File: config.mk
export PLATFORM = ihp-sg13g2
export DESIGN_NAME = mux_scan_ctrl
export DESIGN_NICKNAME = d
export VERILOG_FILES = /design/src/rtl/mux_scan_ctrl.sv
export SDC_FILE = /design/constraint.sdc
export NUM_CORES = 1
export LEC_CHECK = 0
export BUFFER_PORTS_ARGS = -buffer_cell sg13g2_buf_2
export CORE_MARGIN = 30
export CORE_UTILIZATION = 35
export DETAILED_ROUTE_END_ITERATION = 8
export PLACE_DENSITY_LB_ADDON = 0.12
export SLEW_MARGIN = 20
export SYNTH_ARGS = -nofsm -noshare
export SYNTH_HDL_FRONTEND = slang
export SYNTH_SLANG_ARGS = --single-unit
File: constraint.sdc
create_clock -name clk -period 3.5 [get_ports clk]
set_input_delay 0.35 -clock clk [delete_from_list [all_inputs] [get_ports clk]]
set_output_delay 0.35 -clock clk [all_outputs]
set_load 0.05 [all_outputs]
File: src/rtl/mux_scan_ctrl.sv
// Scan sequencer for a 4:1 mux: steps {s1,s0} through the enabled channels,
// holds each one for DWELL cycles, samples mux_out and reports a 4-bit result.
module mux_scan_ctrl #(
   parameter int DWELL = 2
) (
   input  logic       clk,
   input  logic       rst,
   input  logic       start,
   input  logic [3:0] en_mask,
   input  logic       mux_out,
   output logic       s1,
   output logic       s0,
   output logic       busy,
   output logic       done,
   output logic [3:0] result
);

   typedef enum logic [1:0] {
      IDLE   = 2'd0,
      SETTLE = 2'd1,
      FIN    = 2'd2
   } state_t;

   localparam logic [7:0] RELOAD = 8'(DWELL - 1);

   state_t     state;
   logic [3:0] mask;
   logic [7:0] cnt;
   logic [2:0] first_ch;
   logic [2:0] next_ch;

   // Returns {found, index} of the lowest set bit of m at or above floor_idx.
   function automatic logic [2:0] lowest_from(input logic [3:0] m,
                                              input logic [2:0] floor_idx);
      logic [2:0] r;
      r = 3'b000;
      for (int i = 3; i >= 0; i--) begin
         if (m[i] && (3'(i) >= floor_idx))
            r = {1'b1, 2'(i)};
      end
      return r;
   endfunction

   assign first_ch = lowest_from(en_mask, 3'd0);
   assign next_ch  = lowest_from(mask, {1'b0, s1, s0} + 3'd1);

   always_ff @(posedge clk) begin
      if (rst) begin
         state    <= IDLE;
         {s1, s0} <= 2'b00;
         busy     <= 1'b0;
         done     <= 1'b0;
         result   <= 4'b0000;
         mask     <= 4'b0000;
         cnt      <= 8'd0;
      end else begin
         case (state)
            IDLE: begin
               if (start) begin
                  mask   <= en_mask;
                  result <= 4'b0000;
                  if (first_ch[2]) begin
                     state    <= SETTLE;
                     busy     <= 1'b1;
                     {s1, s0} <= first_ch[1:0];
                     cnt      <= RELOAD;
                  end else begin
                     state <= FIN;
                     done  <= 1'b1;
                  end
               end
            end
            SETTLE: begin
               if (cnt != 8'd0) begin
                  cnt <= cnt - 8'd1;
               end else begin
                  result[{s1, s0}] <= mux_out;
                  if (next_ch[2]) begin
                     {s1, s0} <= next_ch[1:0];
                     cnt      <= RELOAD;
                  end else begin
                     // select stays on the last channel after the scan
                     state <= FIN;
                     busy  <= 1'b0;
                     done  <= 1'b1;
                  end
               end
            end
            FIN: begin
               state <= IDLE;
               done  <= 1'b0;
            end
            default: begin
               state <= IDLE;
               busy  <= 1'b0;
               done  <= 1'b0;
            end
         endcase
      end
   end

endmodule

File: ihp-sg13g2_excerpts/config.mk
# From ihp-sg13g2/config.mk (excerpt)
# The design's config.mk overrides what is set with ?=.
export DONT_USE_CELLS += \
sg13g2_lgcp_1 \
sg13g2_sighold \
sg13g2_slgcp_1 \
sg13g2_dfrbp_2
export MIN_ROUTING_LAYER    ?= Metal2
export MAX_ROUTING_LAYER    ?= Metal5
File: ihp-sg13g2_excerpts/tech.lef
# From ihp-sg13g2/lef/sg13g2_tech.lef (excerpt)
LAYER Metal2
  TYPE ROUTING ;
  DIRECTION VERTICAL ;
  PITCH 0.48 ;
  WIDTH 0.20 ;
END Metal2
LAYER Metal3
  TYPE ROUTING ;
  DIRECTION HORIZONTAL ;
  PITCH 0.42 ;
  WIDTH 0.20 ;
END Metal3
LAYER Metal4
  TYPE ROUTING ;
  DIRECTION VERTICAL ;
  PITCH 0.48 ;
  WIDTH 0.20 ;
END Metal4
LAYER Metal5
  TYPE ROUTING ;
  DIRECTION HORIZONTAL ;
  PITCH 0.42 ;
  WIDTH 0.20 ;
END Metal5
# From ihp-sg13g2/lef/sg13g2_stdcell.lef (excerpt)
SITE CoreSite
  CLASS CORE ;
  SIZE 0.48 BY 3.78 ;
END CoreSite
File: ihp-sg13g2_excerpts/setRC.tcl
# From ihp-sg13g2/setRC.tcl (excerpt)
# Resistance in kohm and capacitance in pF, per um of wire. Final timing uses extracted values instead.
set_layer_rc -layer Metal2 -resistance 2.53519E-03 -capacitance 1.69121E-04
set_layer_rc -layer Metal3 -resistance 1.54329E-03 -capacitance 1.82832E-04
set_layer_rc -layer Metal4 -resistance 6.31424E-04 -capacitance 1.66454E-04
set_layer_rc -layer Metal5 -resistance 6.84051E-04 -capacitance 8.57431E-05
set_wire_rc -signal -resistance 2.07259E-03 -capacitance 1.73072E-04
set_wire_rc -clock -resistance 2.48603E-03 -capacitance 1.44812E-04
File: ihp-sg13g2_excerpts/cells.lib
/* Excerpt of the cell library that the flow read, with its values unchanged. It holds, for a
   selection of cell families, the type with the most instances after synthesis of the first run.
   Some cells of the worst setup path after synthesis of the first run are included. Some of that
   path's arcs have their delay table, with only the index points near the path's slews and loads.
   Everything else is left out. */
/* ihp-sg13g2/lib/sg13g2_stdcell_typ_1p20V_25C.lib */
library (sg13g2_stdcell_typ_1p20V_25C) {
  delay_model : table_lookup;
  capacitive_load_unit (1,pf);
  leakage_power_unit : "1pW";
  time_unit : "1ns";
  voltage_unit : "1V";
  nom_temperature : 25;
  nom_voltage : 1.2;
  operating_conditions (sg13g2_stdcell_typ_1p20V_25C) {
    process : 1;
    temperature : 25;
    voltage : 1.2;
  }
  lu_table_template (TIMING_DELAY_7x7ds1) {
    variable_1 : input_net_transition;
    variable_2 : total_output_net_capacitance;
  }
  cell (sg13g2_a21oi_1) {
    area : 9.072;
    cell_leakage_power : 114.477;
    pin (Y) {
      direction : "output";
      function : "!((A1*A2)+B1)";
    }
    pin (A1) {
      direction : "input";
      capacitance : 0.00301392;
    }
    pin (A2) {
      direction : "input";
      capacitance : 0.00304949;
    }
    pin (B1) {
      direction : "input";
      capacitance : 0.00287829;
    }
  }
  cell (sg13g2_a21oi_2) {
    area : 14.5152;
    pin (Y) {
      direction : "output";
      function : "!((A1*A2)+B1)";
      timing () {
        related_pin : "A2";
        timing_sense : negative_unate;
        timing_type : combinational;
        cell_fall (TIMING_DELAY_7x7ds1) {
          index_1 ("0.0186, 0.0966");
          index_2 ("0.001, 0.0468");
          values ( \
            "0.0407251, 0.137925", \
            "0.0687005, 0.175312" \
          );
        }
      }
    }
    pin (A1) {
      direction : "input";
      capacitance : 0.00581304;
    }
    pin (A2) {
      direction : "input";
      capacitance : 0.00608028;
    }
    pin (B1) {
      direction : "input";
      capacitance : 0.00564011;
    }
  }
  cell (sg13g2_and3_1) {
    area : 12.7008;
    pin (X) {
      direction : "output";
      function : "(A*B*C)";
      timing () {
        related_pin : "C";
        timing_sense : positive_unate;
        timing_type : combinational;
        cell_rise (TIMING_DELAY_7x7ds1) {
          index_1 ("0.174, 0.3294");
          index_2 ("0.001, 0.0234");
          values ( \
            "0.152779, 0.230248", \
            "0.18448, 0.264937" \
          );
        }
      }
    }
    pin (A) {
      direction : "input";
      capacitance : 0.00253572;
    }
    pin (B) {
      direction : "input";
      capacitance : 0.00251441;
    }
    pin (C) {
      direction : "input";
      capacitance : 0.00252248;
    }
  }
  cell (sg13g2_buf_4) {
    area : 14.5152;
    pin (X) {
      direction : "output";
      function : "A";
      timing () {
        related_pin : "A";
        timing_sense : positive_unate;
        timing_type : combinational;
        cell_rise (TIMING_DELAY_7x7ds1) {
          index_1 ("0.0966, 0.174, 0.3294, 0.6408");
          index_2 ("0.001, 0.0936, 0.156");
          values ( \
            "0.112562, 0.189354, 0.233147", \
            "0.142069, 0.221334, 0.264958", \
            "0.186016, 0.270647, 0.313167", \
            "0.250398, 0.343617, 0.387176" \
          );
        }
      }
    }
    pin (A) {
      direction : "input";
      capacitance : 0.00370215;
    }
  }
  cell (sg13g2_dfrbpq_1) {
    area : 48.9888;
    cell_leakage_power : 510.516;
    pin (Q) {
      direction : "output";
      function : "IQ";
      timing () {
        related_pin : "CLK";
        timing_sense : non_unate;
        timing_type : rising_edge;
        cell_rise (TIMING_DELAY_7x7ds1) {
          index_1 ("0.0186, 0.0966");
          index_2 ("0.039, 0.0648");
          values ( \
            "0.264872, 0.336742", \
            "0.303134, 0.374646" \
          );
        }
      }
    }
    pin (CLK) {
      direction : "input";
      capacitance : 0.00276968;
    }
    pin (D) {
      direction : "input";
      capacitance : 0.00141962;
    }
    pin (RESET_B) {
      direction : "input";
      capacitance : 0.00508666;
    }
    ff (IQ,IQN) {
      clear : "RESET_B'";
      clocked_on : "CLK";
      next_state : "D";
    }
  }
  cell (sg13g2_mux2_1) {
    area : 18.144;
    pin (X) {
      direction : "output";
      function : "(!S*A0)+(S*A1)";
      timing () {
        related_pin : "A1";
        timing_sense : positive_unate;
        timing_type : combinational;
        cell_rise (TIMING_DELAY_7x7ds1) {
          index_1 ("0.0186, 0.0966");
          index_2 ("0.001, 0.0234, 0.039");
          values ( \
            "0.0739772, 0.147182, 0.190821", \
            "0.10688, 0.181721, 0.225516" \
          );
        }
      }
    }
    pin (A0) {
      direction : "input";
      capacitance : 0.00278055;
    }
    pin (A1) {
      direction : "input";
      capacitance : 0.00288461;
    }
    pin (S) {
      direction : "input";
      capacitance : 0.00505031;
    }
  }
  cell (sg13g2_nand2_1) {
    area : 7.2576;
    cell_leakage_power : 81.2456;
    pin (Y) {
      direction : "output";
      function : "!(A*B)";
    }
    pin (A) {
      direction : "input";
      capacitance : 0.00288593;
    }
    pin (B) {
      direction : "input";
      capacitance : 0.00297812;
    }
  }
  cell (sg13g2_nand2b_1) {
    area : 9.072;
    pin (Y) {
      direction : "output";
      function : "!(!A_N*B)";
      timing () {
        related_pin : "A_N";
        timing_sense : positive_unate;
        timing_type : combinational;
        cell_rise (TIMING_DELAY_7x7ds1) {
          index_1 ("0.0186, 0.0966");
          index_2 ("0.001, 0.0234");
          values ( \
            "0.0520899, 0.117563", \
            "0.0854411, 0.151485" \
          );
        }
      }
    }
    pin (A_N) {
      direction : "input";
      capacitance : 0.00224218;
    }
    pin (B) {
      direction : "input";
      capacitance : 0.00302537;
    }
  }
  cell (sg13g2_nor2_1) {
    area : 7.2576;
    cell_leakage_power : 82.9235;
    pin (Y) {
      direction : "output";
      function : "!(A+B)";
    }
    pin (A) {
      direction : "input";
      capacitance : 0.00304068;
    }
    pin (B) {
      direction : "input";
      capacitance : 0.00291906;
    }
  }
  cell (sg13g2_o21ai_1) {
    area : 9.072;
    cell_leakage_power : 126.64;
    pin (Y) {
      direction : "output";
      function : "!((A1+A2)*B1)";
      timing () {
        related_pin : "A2";
        timing_sense : negative_unate;
        timing_type : combinational;
        cell_rise (TIMING_DELAY_7x7ds1) {
          index_1 ("0.0186, 0.0966, 0.174");
          index_2 ("0.001, 0.0234");
          values ( \
            "0.0584838, 0.216364", \
            "0.0878974, 0.251992", \
            "0.108542, 0.286795" \
          );
        }
      }
    }
    pin (A1) {
      direction : "input";
      capacitance : 0.00337155;
    }
    pin (A2) {
      direction : "input";
      capacitance : 0.0033406;
    }
    pin (B1) {
      direction : "input";
      capacitance : 0.00320963;
    }
  }
}
Word level (Yosys, flattened, before mapping)
Index checks and enable logic that the tools add are counted.
- register bits: 22
- bitwise operators: 1
- equality and inequality tests: 9
- muxes and demuxes: 44
- magnitude comparators: 6
- add/sub/neg operators: 2
- reduce and logical (&&, ||, !) cells: 15
- operators with widths (kind ; count):
    $mux 8 ; 4
    $mux 3 ; 8
    $mux 1 ; 17
    $pmux 8 s2 ; 1
    $ne 2x2->1 const B ; 6
    $reduce_and 5->1 ; 2
    $mux 2 ; 4
    $mux 4 ; 2
    $pmux 4 s2 ; 1
    $reduce_and 4->1 ; 2
    $reduce_bool 8->1 ; 1
    $sub 8x1->8 const B ; 1
    $ge 1x3->1 const A ; 2
    $ge 2x3->1 const A ; 2
    $pmux 1 s2 ; 3
    $reduce_and 3->1 ; 2
    $logic_and 1x1->1 ; 5
    $bwmux 4 ; 1
    $pmux 2 s2 ; 1
    $add 2x1->3 const B ; 1
    $lt 2x3->1 const B ; 1
    $ne 3x3->1 const B ; 1
    $pmux 1 s3 ; 1
    $demux 1 s2 ; 1
    other kinds (7) ; 7

Logic depth before layout (Yosys ltp)
Gate-level depths: netlist of the first run.
- depth after elaboration: 10
- gate-level depth with buffers: 6
- depth with buffers taken out: 5

Worst setup path after synthesis of the first run
Ideal clock, no wire load.
- path type: flip-flop to flip-flop
- start: register s1
- end: register cnt[5]
- data arrival time: 1.102 ns
- cell stages (with the launch flop): 7
- library setup time: 0.118 ns
- clock period less this slack: 1.220 ns
- path slack: 2.280 ns
- path through: dfrbpq_1 > buf_4 > nand2b_1 > a21oi_2 > o21ai_1 > and3_1 > mux2_1
- longest elaborated chain between the ends: 9
- elaborated cells between the ends (all ways): 15
- ends and longest elaborated chain (item ; RTL line ; text):
    start, declared ; 11 ; output logic s1,
    start signal, assigned ; 65 ; {s1, s0} <= first_ch[1:0];
    start signal, assigned ; 79 ; {s1, s0} <= next_ch[1:0];
    $add 2x1->3 (*) ; 45 ; assign next_ch = lowest_from(mask, {1'b0, s1, s0} + 3'd1);
    $ge 2x3->1 ; 38 ; if (m[i] && (3'(i) >= floor_idx))
    $logic_and 1x1->1 ; 38 ;
    $mux 3 (3 in a row) ; 38 ;
    $mux 3 (*) ; 38 ;
    $ne 3x3->1 (no line) (*) ; - ;
    $reduce_and 4->1 (no line) (*) ; - ;
    end signal, assigned ; 75 ; cnt <= cnt - 8'd1;
    end, declared ; 28 ; logic [7:0] cnt;
Every way passes the cells marked *; elsewhere a longest branch is shown, timed or not.
A chain may end at the register's enable or synchronous reset.

Worst setup path in the final report of the first run
- start: register cnt[4]
- end: register s1
- longest elaborated chain between the ends: 3
- ends and longest elaborated chain (item ; RTL line ; text):
    $reduce_bool 8->1 ; 74 ; if (cnt != 8'd0) begin
    $ne 2x2->1 (no line) ; - ;
    $reduce_and 5->1 (no line) ; - ;
No other way between the ends.

Use of the excerpt's cells after synthesis of the first run
- cells by type (library cell ; count ; area (um^2)):
    dfrbpq_1 ; 21 ; 1028.8
    nand2_1 ; 17 ; 123.4
    a21oi_1 ; 12 ; 108.9
    nor2_1 ; 9 ; 65.3
    nand2b_1 ; 8 ; 72.6
    o21ai_1 ; 8 ; 72.6
    a21oi_2 ; 3 ; 43.5
    mux2_1 ; 1 ; 18.1
    buf_4 ; 1 ; 14.5
    and3_1 ; 1 ; 12.7
    types not in the excerpt (23) ; 66 ; 732.9
    total ; 147 ; 2293.3

Cell delays on the worst setup path before layout of the first run
Ideal clock, no wire load.
- path type: flip-flop to flip-flop
- clock arrival at the launching flip-flop: 0.0000 ns
- arcs (library cell ; arc ; edge in and out ; slew at the input (ns) ; load (pF) ; cell delay (ns)):
    dfrbpq_1 ; CLK->Q ; rise->rise ; 0.0000 ; 0.0539 ; 0.2972
    buf_4 ; A->X ; rise->rise ; 0.2252 ; 0.0281 ; 0.1802
    nand2b_1 ; A_N->Y ; rise->rise ; 0.0533 ; 0.0115 ; 0.0977
    a21oi_2 ; A2->Y ; rise->fall ; 0.0620 ; 0.0119 ; 0.0808
    o21ai_1 ; A2->Y ; fall->rise ; 0.0603 ; 0.0180 ; 0.1967
    and3_1 ; C->X ; rise->rise ; 0.2120 ; 0.0029 ; 0.1673
    mux2_1 ; A1->X ; rise->rise ; 0.0348 ; 0.0014 ; 0.0822
- data arrival time: 1.1020 ns
- data required time: 3.3822 ns
- path slack: 2.2802 ns

==> impl_metrics.ini, run 1 <==
[status]
status = finished clean

[floorplanning]
die_area_um2 = 19900
num_rows = 21
coreArea_um2 = 6400
fp.dieH_um = 141
nWellTaps = 0
ios = 16
floorplan.die.width_um = 141
start_util_pct = 35.8

[finish]
finish.utilization_pct = 41.0
postLayoutCellArea_um2 = 2620
diodes = 0
layout-drive-gt1-share_pct = 17.9
area_growth_pct = 14.4
layout.nets = 197

[clock_network]
clk_latency_ps = 190
cts_sinks = 21
h-tree-depth = 2
ctsLongestPathBuffers = 2
cts_root_buffer = buf_4
postCtsSetupBuffers = 0
cts-resized-gates = 0
cts_tree = done
clkTransAtPathRegs_ps = 50
cts_made_buffers = 5
cts.hold.buffers_added = 0

[yosys]
syn_inst = 147
synthTopCellsByCount = 21 x dfrbpq_1, 17 x nand2_1, 12 x a21oi_1
yosysTopAreaCellShare_pct = 44.9
synth_area_leaders = dfrbpq_1 45%, nand2_1 5.4%, a21oi_1 4.7%
synth_area_um2 = 2290
synth.yosys.seq_area_share_pct = 44.9
synthMostInstantiatedCell = dfrbpq_1
ys_ff_latch = 21
synth_flop_cell = dfrbpq_1
yosysWarningCount = 1
synth_top_area_cell = dfrbpq_1
ys_types = 33
avgSynthCellArea_um2 = 15.6

[worst_setup_path]
r2r-end = s1$_SDFFE_PP0P_
crit_arrival_ps = 1340
cpLargestDelayFamily = simple AND/OR/NAND/NOR gates
crit_buf_inv = 0
r2r_setup_slack_ps = 2240
reg2reg_from = cnt[4]$_SDFFE_PP0P_
cp.required_ps = 3570
slowest_delay_ps = 250
crit_path_top_delay_cell = or4_1
critical_path.cell_chain = or4_1, nor4_1, o21ai_1, a221oi_1, nand2b_1
crit_path_start_kind = register
criticalPathCategory = reg2reg
crit_fanout = 6
ff2ff_path_depth = 5
end_kind = register

[place]
routabilityCongestion = 0.496
post-dp-hpwl_um = 3330
post-place-ws_ps = 2090
port-buffer-count = 15
placed_area_um2 = 2530

[worst_hold_path]
hold_path.startpoint = result[0]$_SDFFE_PP0P_
hp-class = reg2reg
hold_depth = 2
whs_endpoint = result[0]$_SDFFE_PP0P_

[grt]
grtUsagemetal3_pct = 5.12
overflow = 0
antenna_found_initial = 0
use_metal4_pct = 0
grt_usage_pct = 3.07
busiest_layer = Metal2
grt_pass1_wl_um = 6780
grt_pass1_vias = 1154
grt_util_metal2_pct = 7.40
grt_max_degree = 9

[sta]
slew_headroom_pct = 78.9
hold_viol = 0
fin_setup_tns_ps = 0
drv_slew = 0
fmax_mhz = 793
min_period_ps = 1260
rsz0062_at_grt = false
period_share_pct = 36.0
hold_slack_ps = 301
setup_viol = 0
skew_ps = 2.02
drv_fanout = 0
worst_slack_ps = 2240
tightest_slew_ps = 530

[power]
p_leak_nw = 243
ir_worst_vdd_uv = 2690
power.density_nw_per_um2 = 216

[routing]
vias = 1078
drt_iter0_drc = 70
dr.pass1.iters = 4
viasPerCell = 5.67
postRouteAntennaNets = 0
wl_um = 4210
drc = 0
wl_per_cell_um = 22.2

[flow_run]
maxCapViolCount = 0
==> power breakdown <==
part	switching (mW)	internal [mW]
Combinational	0.0613	0.0390
Clock	0.0584	0.0553
Sequential	0.0103	0.344
==> worst max path at each step <==
stage	to	cells after the start	startpoint	slack [ps]
after CTS	result[1]$_SDFFE_PP0P_	5	cnt[4]$_SDFFE_PP0P_	2240
after detailed placement	cnt[5]$_SDFFE_PP0P_	6	en_mask[1]	2090
after global routing	s1$_SDFFE_PP0P_	5	cnt[4]$_SDFFE_PP0P_	2130
after floorplan	cnt[5]$_SDFFE_PP0P_	6	s1$_SDFFE_PP0P_	2280
final	s1$_SDFFE_PP0P_	5	cnt[4]$_SDFFE_PP0P_	2240
after global placement	cnt[5]$_SDFFE_PP0P_	6	en_mask[1]	2130
==> cell type report <==
type                            instances  area (um2)
Fill cell                             415        3780
Multi-Input combinational cell        114        1150
Sequential cell                        21        1030
Timing Repair Buffer                   19         165
Tie cell                               21         152
Clock buffer                            5        72.6
Inverter                                7        38.1
Clock inverter                          3        16.3
==> layout by cell type, fill, tap and decap left out, types with 3 or more instances in the layout <==
| cell | instances |
|---|---|
| a221oi_1 | 4 |
| a21oi_1 | 12 |
| or2_1 | 3 |
| nor2_1 | 9 |
| buf_1 | 4 |
| nor2b_1 | 7 |
| inv_1 | 10 |
| nand3_1 | 8 |
| tiehi | 21 |
| nor3_1 | 6 |
| buf_2 | 15 |
| nand2_1 | 17 |
| nand4_1 | 3 |
| a21oi_2 | 3 |
| nand3b_1 | 4 |
| o21ai_1 | 8 |
| nor4_1 | 4 |
| buf_4 | 5 |
| dfrbpq_1 | 21 |
| nand2b_1 | 8 |
==> state kept, by name (all words and copies together) (netlist names) <==
signal,flops
s1,1
mask,3
result,4
state,2
busy,1
s0,1
cnt,8
done,1
==> metal layers <==
metal / vias to the layer above / routed length [um]
Metal5: - / 0
Metal4: 0 / 65
Metal3: 8 / 1910
Metal2: 468 / 2240
Metal1: 602 / -
==> tightest hold or removal path, delay by kind of cell, from the launching register on <==
| kind | cells | cell delay (ps) |
|---|---|---|
| and+or+nand+nor | 1 | 40 |
| DFF | 1 | 180 |
| AOI/OAI and AO/OA | 1 | 50 |
==> cells by family (layout without fill, tap and decap cells) <==
logic type / after synthesis / after routing / share of synthesized area, %
compound gates: 30 / 30 / 13.8
buf+inv: 11 / 34 / 4.67
flops: 21 / 21 / 44.9
mux: 1 / 1 / 0.791
other cells: 1 / 21 / 0.316
simple gates: 83 / 83 / 35.5
==> per-stage QoR <==
step / std cells / power (mW)
3_3_place_gp: 182 / 0.458
2_1_floorplan: 167 / 0.436
4_1_cts: 190 / 0.576
6_report: 190 / 0.568
5_1_grt: 190 / 0.592
3_5_place_dp: 182 / 0.458
No activity file was read; power rests on OpenSTA's default activity.
==> inputs of run 2 (changes only) <==
--- a/config.mk
+++ b/config.mk
@@ -5,6 +5,7 @@
 export SDC_FILE = /design/constraint.sdc
 export NUM_CORES = 1
 export LEC_CHECK = 0
+export ABC_AREA = 1
 export BUFFER_PORTS_ARGS = -buffer_cell sg13g2_buf_2
 export CORE_MARGIN = 30
 export CORE_UTILIZATION = 35
==> constraint.sdc (replaced) <==
create_clock -name clk -period 1.3 [get_ports clk]
set_input_delay 0.13 -clock clk [delete_from_list [all_inputs] [get_ports clk]]
set_output_delay 0.13 -clock clk [all_outputs]
set_load 0.05 [all_outputs]
==> run 2 against run 1 <==
Synthesized cell count increased by 9.5%. Maximum frequency up 3.1%. Non-clock buffer count grew 14. Via count increased by 5.8%. Count of clock-buffer cells in the layout did not move. Wire length down 6.8%. Register-to-register slack got worse by 2200 ps. Sequential power grew to 3.5 times the previous value. Sequential share of layout area down 0.90 points. Die area shrank 2.3%. Largest cell class is now flip-flops and latches.
==> impl_metrics.ini, run 2 <==
[clock_network]
cts_made_buffers = 5
cts_root_buffer = buf_4
ctsLongestPathBuffers = 2
h-tree-depth = 2
cts.hold.buffers_added = 0
cts_tree = done
clkTransAtPathRegs_ps = 50
cts_sinks = 21
clk_latency_ps = 190

[yosys]
yosysWarningCount = 1
synth.yosys.seq_area_share_pct = 46.7
avgSynthCellArea_um2 = 13.7
synth_area_um2 = 2200
syn_inst = 161
yosysTopAreaCellShare_pct = 46.7
synth_area_leaders = dfrbpq_1 47%, nand2_1 12%, a21oi_1 8.6%
synth_flop_cell = dfrbpq_1
synthMostInstantiatedCell = nand2_1
synth_top_area_cell = dfrbpq_1
synthTopCellsByCount = 35 x nand2_1, 21 x a21oi_1, 21 x dfrbpq_1
ys_types = 23
ys_ff_latch = 21

[finish]
final_common_cell = nand2_1
postLayoutCellArea_um2 = 2690
diodes = 0
area_growth_pct = 22.3
largest_register = cnt
layout_common_cells = 34 x nand2_1, 22 x inv_1, 21 x a21oi_1, 21 x tiehi, 19 x dfrbpq_1
layout.nets = 226
largestRegisters = cnt x8, result x4, mask x3
layout-drive-gt1-share_pct = 16.4
largest_reg_flops = 8

[floorplanning]
coreArea_um2 = 5950
die_area_um2 = 19400
num_rows = 20
fp.dieH_um = 139
nWellTaps = 0
start_util_pct = 37.0
floorplan.die.width_um = 139
ios = 16

[worst_setup_path]
crit_start = cnt[1]$_SDFFE_PP0P_
cpLargestDelayFamily = simple AND/OR/NAND/NOR gates
crit_buf_inv = 1
reg2reg_from = cnt[1]$_SDFFE_PP0P_
crit_path_top_delay_cell = dfrbpq_2
slowest_delay_ps = 190
cp.required_ps = 1370
end_kind = register
crit_path_start_kind = register
criticalPathCategory = reg2reg
crit_arrival_ps = 1290
crit_fanout = 6
critical_path.cell_chain = nor2_2, nand3_1, nor3_2, nand3_1, nand2_2, inv_2, nor2b_2, nand2_2, a21oi_1

[routing]
drt_iter0_drc = 30
viasPerCell = 5.21
wl_um = 3930
wl_per_cell_um = 17.9
drc = 0
postRouteAntennaNets = 0
dr.pass1.iters = 4
vias = 1141

[sta]
drv_fanout = 0
fmax_mhz = 818
setup_viol = 0
tightest_slew_ps = 184
worst_slack_ps = 77.2
hold_slack_ps = 104
drv_slew = 0
rsz0062_at_grt = true
min_period_ps = 1220
skew_ps = 4.35
hold_viol = 0
fin_setup_tns_ps = 0
period_share_pct = 94.1
slew_headroom_pct = 92.7

[grt]
grt_pass1_vias = 1117
grt_pass1_wl_um = 6030
antenna_found_initial = 0
overflow = 0
grt_usage_pct = 2.75
grt_max_degree = 9

[place]
port-buffer-count = 15
routabilityCongestion = 0.492
placed_area_um2 = 2510
post-dp-hpwl_um = 3010
post-place-ws_ps = 62.1

[worst_hold_path]
hp-class = in2reg
hold_path.startpoint = rst

[flow_run]
maxCapViolCount = 0

[power]
p_leak_nw = 209
power.density_nw_per_um2 = 1050
ir_worst_vdd_uv = 16600

[status]
status = finished clean
## run 2: timing repair
action | CTS | global route
resized for setup | 0 | 8
setup buffers | 0 | 9
setup endpoints to repair | 0 | 13
## run 2: final timing paths
| check | slack, ps | end | cells after the start |
|---|---|---|---|
| max | 80 | done$_SDFFE_PP0P_ | 9 |
| min | 100 | result[3]$_SDFFE_PP0P_ | 2 |
| max reg2reg | 80 | done$_SDFFE_PP0P_ | 9 |
| min reg2reg | 280 | cnt[7]$_SDFFE_PP0P_ | 2 |
## run 2: stage by stage
step,util [%],total power [mW],std cells
2_1_floorplan,-,2.14,181
3_3_place_gp,42.2,2.37,202
3_5_place_dp,42.2,2.37,202
4_1_cts,43.7,2.68,210
5_1_grt,45.3,3.03,219
6_report,45.3,2.83,219
## run 2: final cells by class
class / instances / area [um2]
Clock buffer: 5 / 72.6
Clock inverter: 3 / 16.3
Tie cell: 21 / 152
Multi-Input combinational cell: 115 / 1010
Fill cell: 391 / 3260
Timing Repair Buffer: 33 / 287
Sequential cell: 21 / 1030
Inverter: 21 / 122
## run 2: where the power goes
| part | internal (mW) | switching, mW |
|---|---|---|
| Clock | 0.149 | 0.153 |
| Sequential | 1.14 | 0.101 |
| Combinational | 0.519 | 0.762 |
## run 2: per-layer routing
metal | part of all wire (%) | GRT usage, % | wire length (um) | vias to the layer above
Metal5 | 0 | 0 | 0 | -
Metal4 | 2.3 | 0 | 92 | 0
Metal3 | 48 | 4.95 | 1890 | 19
Metal2 | 49 | 6.18 | 1940 | 487
Metal1 | - | - | - | 635
## run 2: kinds of logic after synthesis
| logic type | count (synthesis) | synth area share [%] |
|---|---|---|
| buffers and inverters | 24 | 7.17 |
| and+or+nand+nor | 78 | 29.7 |
| AOI/OAI and AO/OA | 37 | 16.1 |
| other | 1 | 0.330 |
| DFF | 21 | 46.7 |
==> inputs of run 3 (changes only) <==
--- a/config.mk
+++ b/config.mk
@@ -10,6 +10,7 @@
 export CORE_MARGIN = 30
 export CORE_UTILIZATION = 35
 export DETAILED_ROUTE_END_ITERATION = 8
+export MAX_ROUTING_LAYER = Metal4
 export PLACE_DENSITY_LB_ADDON = 0.12
 export SLEW_MARGIN = 20
 export SYNTH_ARGS = -nofsm -noshare
==> constraint.sdc (replaced) <==
create_clock -name clk -period 1.3 [get_ports clk]
set_input_delay 0.13 -clock clk [delete_from_list [all_inputs] [get_ports clk]]
set_output_delay 0.13 -clock clk [all_outputs]
set_load 0.005 [all_outputs]
==> run 3 against run 2 <==
Critical path depth did not move. Combinational power down 7%. Clock skew fell by 0.51 ps. Non-clock buffer count is the same. Sequential power is essentially flat. Sequential share of layout area is the same. Global-route usage rose by 1.1 points. Critical endpoint is now result[0]$_SDFFE_PP0P_. Highest routed layer unchanged.
==> impl_metrics.ini, run 3 (synthesized netlist as in run 2, its figures left out) <==
[finish]
largest_register = cnt
largest_reg_flops = 8
final_cells = 219
diodes = 0
largestRegisters = cnt x8, result x4, mask x3
area_growth_pct = 22.3
finish.utilization_pct = 45.3
layout.nets = 226
layout_common_cells = 34 x nand2_1, 22 x inv_1, 21 x a21oi_1, 21 x tiehi, 19 x dfrbpq_1
final_common_cell = nand2_1
postLayoutCellArea_um2 = 2690
layout-drive-gt1-share_pct = 16.4

[power]
p_leak_nw = 209
ir_worst_vdd_uv = 16400
power.density_nw_per_um2 = 1010

[clock_network]
cts_made_buffers = 5
cts.hold.buffers_added = 0
clk_latency_ps = 190
cts_root_buffer = buf_4
cts_tree = done
cts_sinks = 21
ctsLongestPathBuffers = 2
h-tree-depth = 2
clkTransAtPathRegs_ps = 50

[worst_hold_path]
hp-class = in2reg
hold_depth = 2
hold_path.startpoint = rst
whs_endpoint = result[2]$_SDFFE_PP0P_

[grt]
overflow = 0
grt_pass1_wl_um = 6040
busiest_layer = Metal2
grt_pass1_vias = 1118
grt_usage_pct = 3.82
grtUsagemetal3_pct = 4.95
antenna_found_initial = 0
use_metal4_pct = 0
grt_max_degree = 9
grt_util_metal2_pct = 6.18

[routing]
vias = 1139
wl_per_cell_um = 17.8
postRouteAntennaNets = 0
wl_um = 3900
dr.pass1.iters = 4
viasPerCell = 5.20
drc = 0
drt_iter0_drc = 38

[sta]
period_share_pct = 93.6
tightest_slew_ps = 179
min_period_ps = 1220
fin_setup_tns_ps = 0
setup_viol = 0
hold_viol = 0
drv_slew = 0
skew_ps = 3.84
fmax_mhz = 822
rsz0062_at_grt = true
worst_slack_ps = 83.3
drv_fanout = 0
slew_headroom_pct = 92.9

[worst_setup_path]
cpLargestDelayFamily = simple AND/OR/NAND/NOR gates
crit_arrival_ps = 1290
crit_path_top_delay_cell = dfrbpq_2
r2r-end = result[0]$_SDFFE_PP0P_
crit_buf_inv = 1
path_common_cell = nand3_1
crit_path_start_kind = register
ff2ff_path_depth = 9
r2r_setup_slack_ps = 80
slowest_delay_ps = 190
reg2reg_from = cnt[1]$_SDFFE_PP0P_
end_kind = register
crit_fanout = 6
cp.required_ps = 1370
criticalPathCategory = reg2reg
critical_path.cell_chain = nor2_2, nand3_1, nor3_2, nand3_1, nand2_2, buf_2, nand3_1, nand2_1, a21oi_1

[flow_run]
maxCapViolCount = 0

[place]
port-buffer-count = 15
routabilityCongestion = 0.606
post-place-ws_ps = 62.1
dp.cells = 202
post-dp-hpwl_um = 3010
placed_area_um2 = 2510

[floorplanning]
coreArea_um2 = 5950
num_rows = 20
start_util_pct = 37.0
ios = 16
die_area_um2 = 19400
fp.dieH_um = 139
floorplan.die.width_um = 139
nWellTaps = 0

[status]
status = finished clean
[run 3: cell counts in the layout (fill, tap and decap cells not counted)]
Identical to the previous run, type by type.
[run 3: stage by stage]
stage                     hold slack [ps]  power, mW
after floorplan                       183       2.05
after global placement                265       2.28
after detailed placement              270       2.28
after CTS                             104       2.59
after global routing                  107       2.94
final                                 108       2.73
[run 3: worst reg2reg max path, stage delays in order, from the launching register on]
cell      delay (ps)
dfrbpq_2         190
nor2_2            70
nand3_1          160
nor3_2           130
nand3_1          140
nand2_2          100
buf_2            120
nand3_1           70
nand2_1           50
a21oi_1           50
[run 3: how the worst max path moves through the flow]
stage / startpoint / endpoint / slack, ps / depth (start not counted)
finish: cnt[1]$_SDFFE_PP0P_ / result[0]$_SDFFE_PP0P_ / 80 / 9
detailed placement: cnt[0]$_SDFFE_PP0P_ / result[1]$_SDFFE_PP0P_ / 60 / 8
floorplan: cnt[0]$_SDFFE_PP0P_ / result[1]$_SDFFE_PP0P_ / 190 / 8
global placement: cnt[0]$_SDFFE_PP0P_ / result[0]$_SDFFE_PP0P_ / 100 / 9
CTS: cnt[0]$_SDFFE_PP0P_ / result[1]$_SDFFE_PP0P_ / 50 / 8
global route: cnt[1]$_SDFFE_PP0P_ / done$_SDFFE_PP0P_ / -40 / 9
[run 3: power breakdown]
group	internal, mW	switching [mW]
logic	0.517	0.675
clock network	0.149	0.150
registers	1.14	0.101
[run 3: cell type report]
cell class	instances	area [um2]
inverters	21	122
flip-flops and latches	21	1030
clock inverters	3	16.3
tie cells	21	152
clock buffers	5	72.6
fillers	391	3260
multi-input cells	115	1010
repair buffers	33	287
[run 3: what timing repair did]
item                       CTS  global route
gates resized for setup      0             8
setup buffers                0             9
hold endpoints to repair     0             0
setup endpoints to repair    0            13
[run 3: per-layer routing]
metal / wire length (um) / vias to the layer above / part of all wire, %
Metal3: 1910 / 14 / 49
Metal2: 1920 / 493 / 49
Metal1: - / 632 / -
Metal4: 76 / 0 / 1.9
Metal5: 0 / - / 0
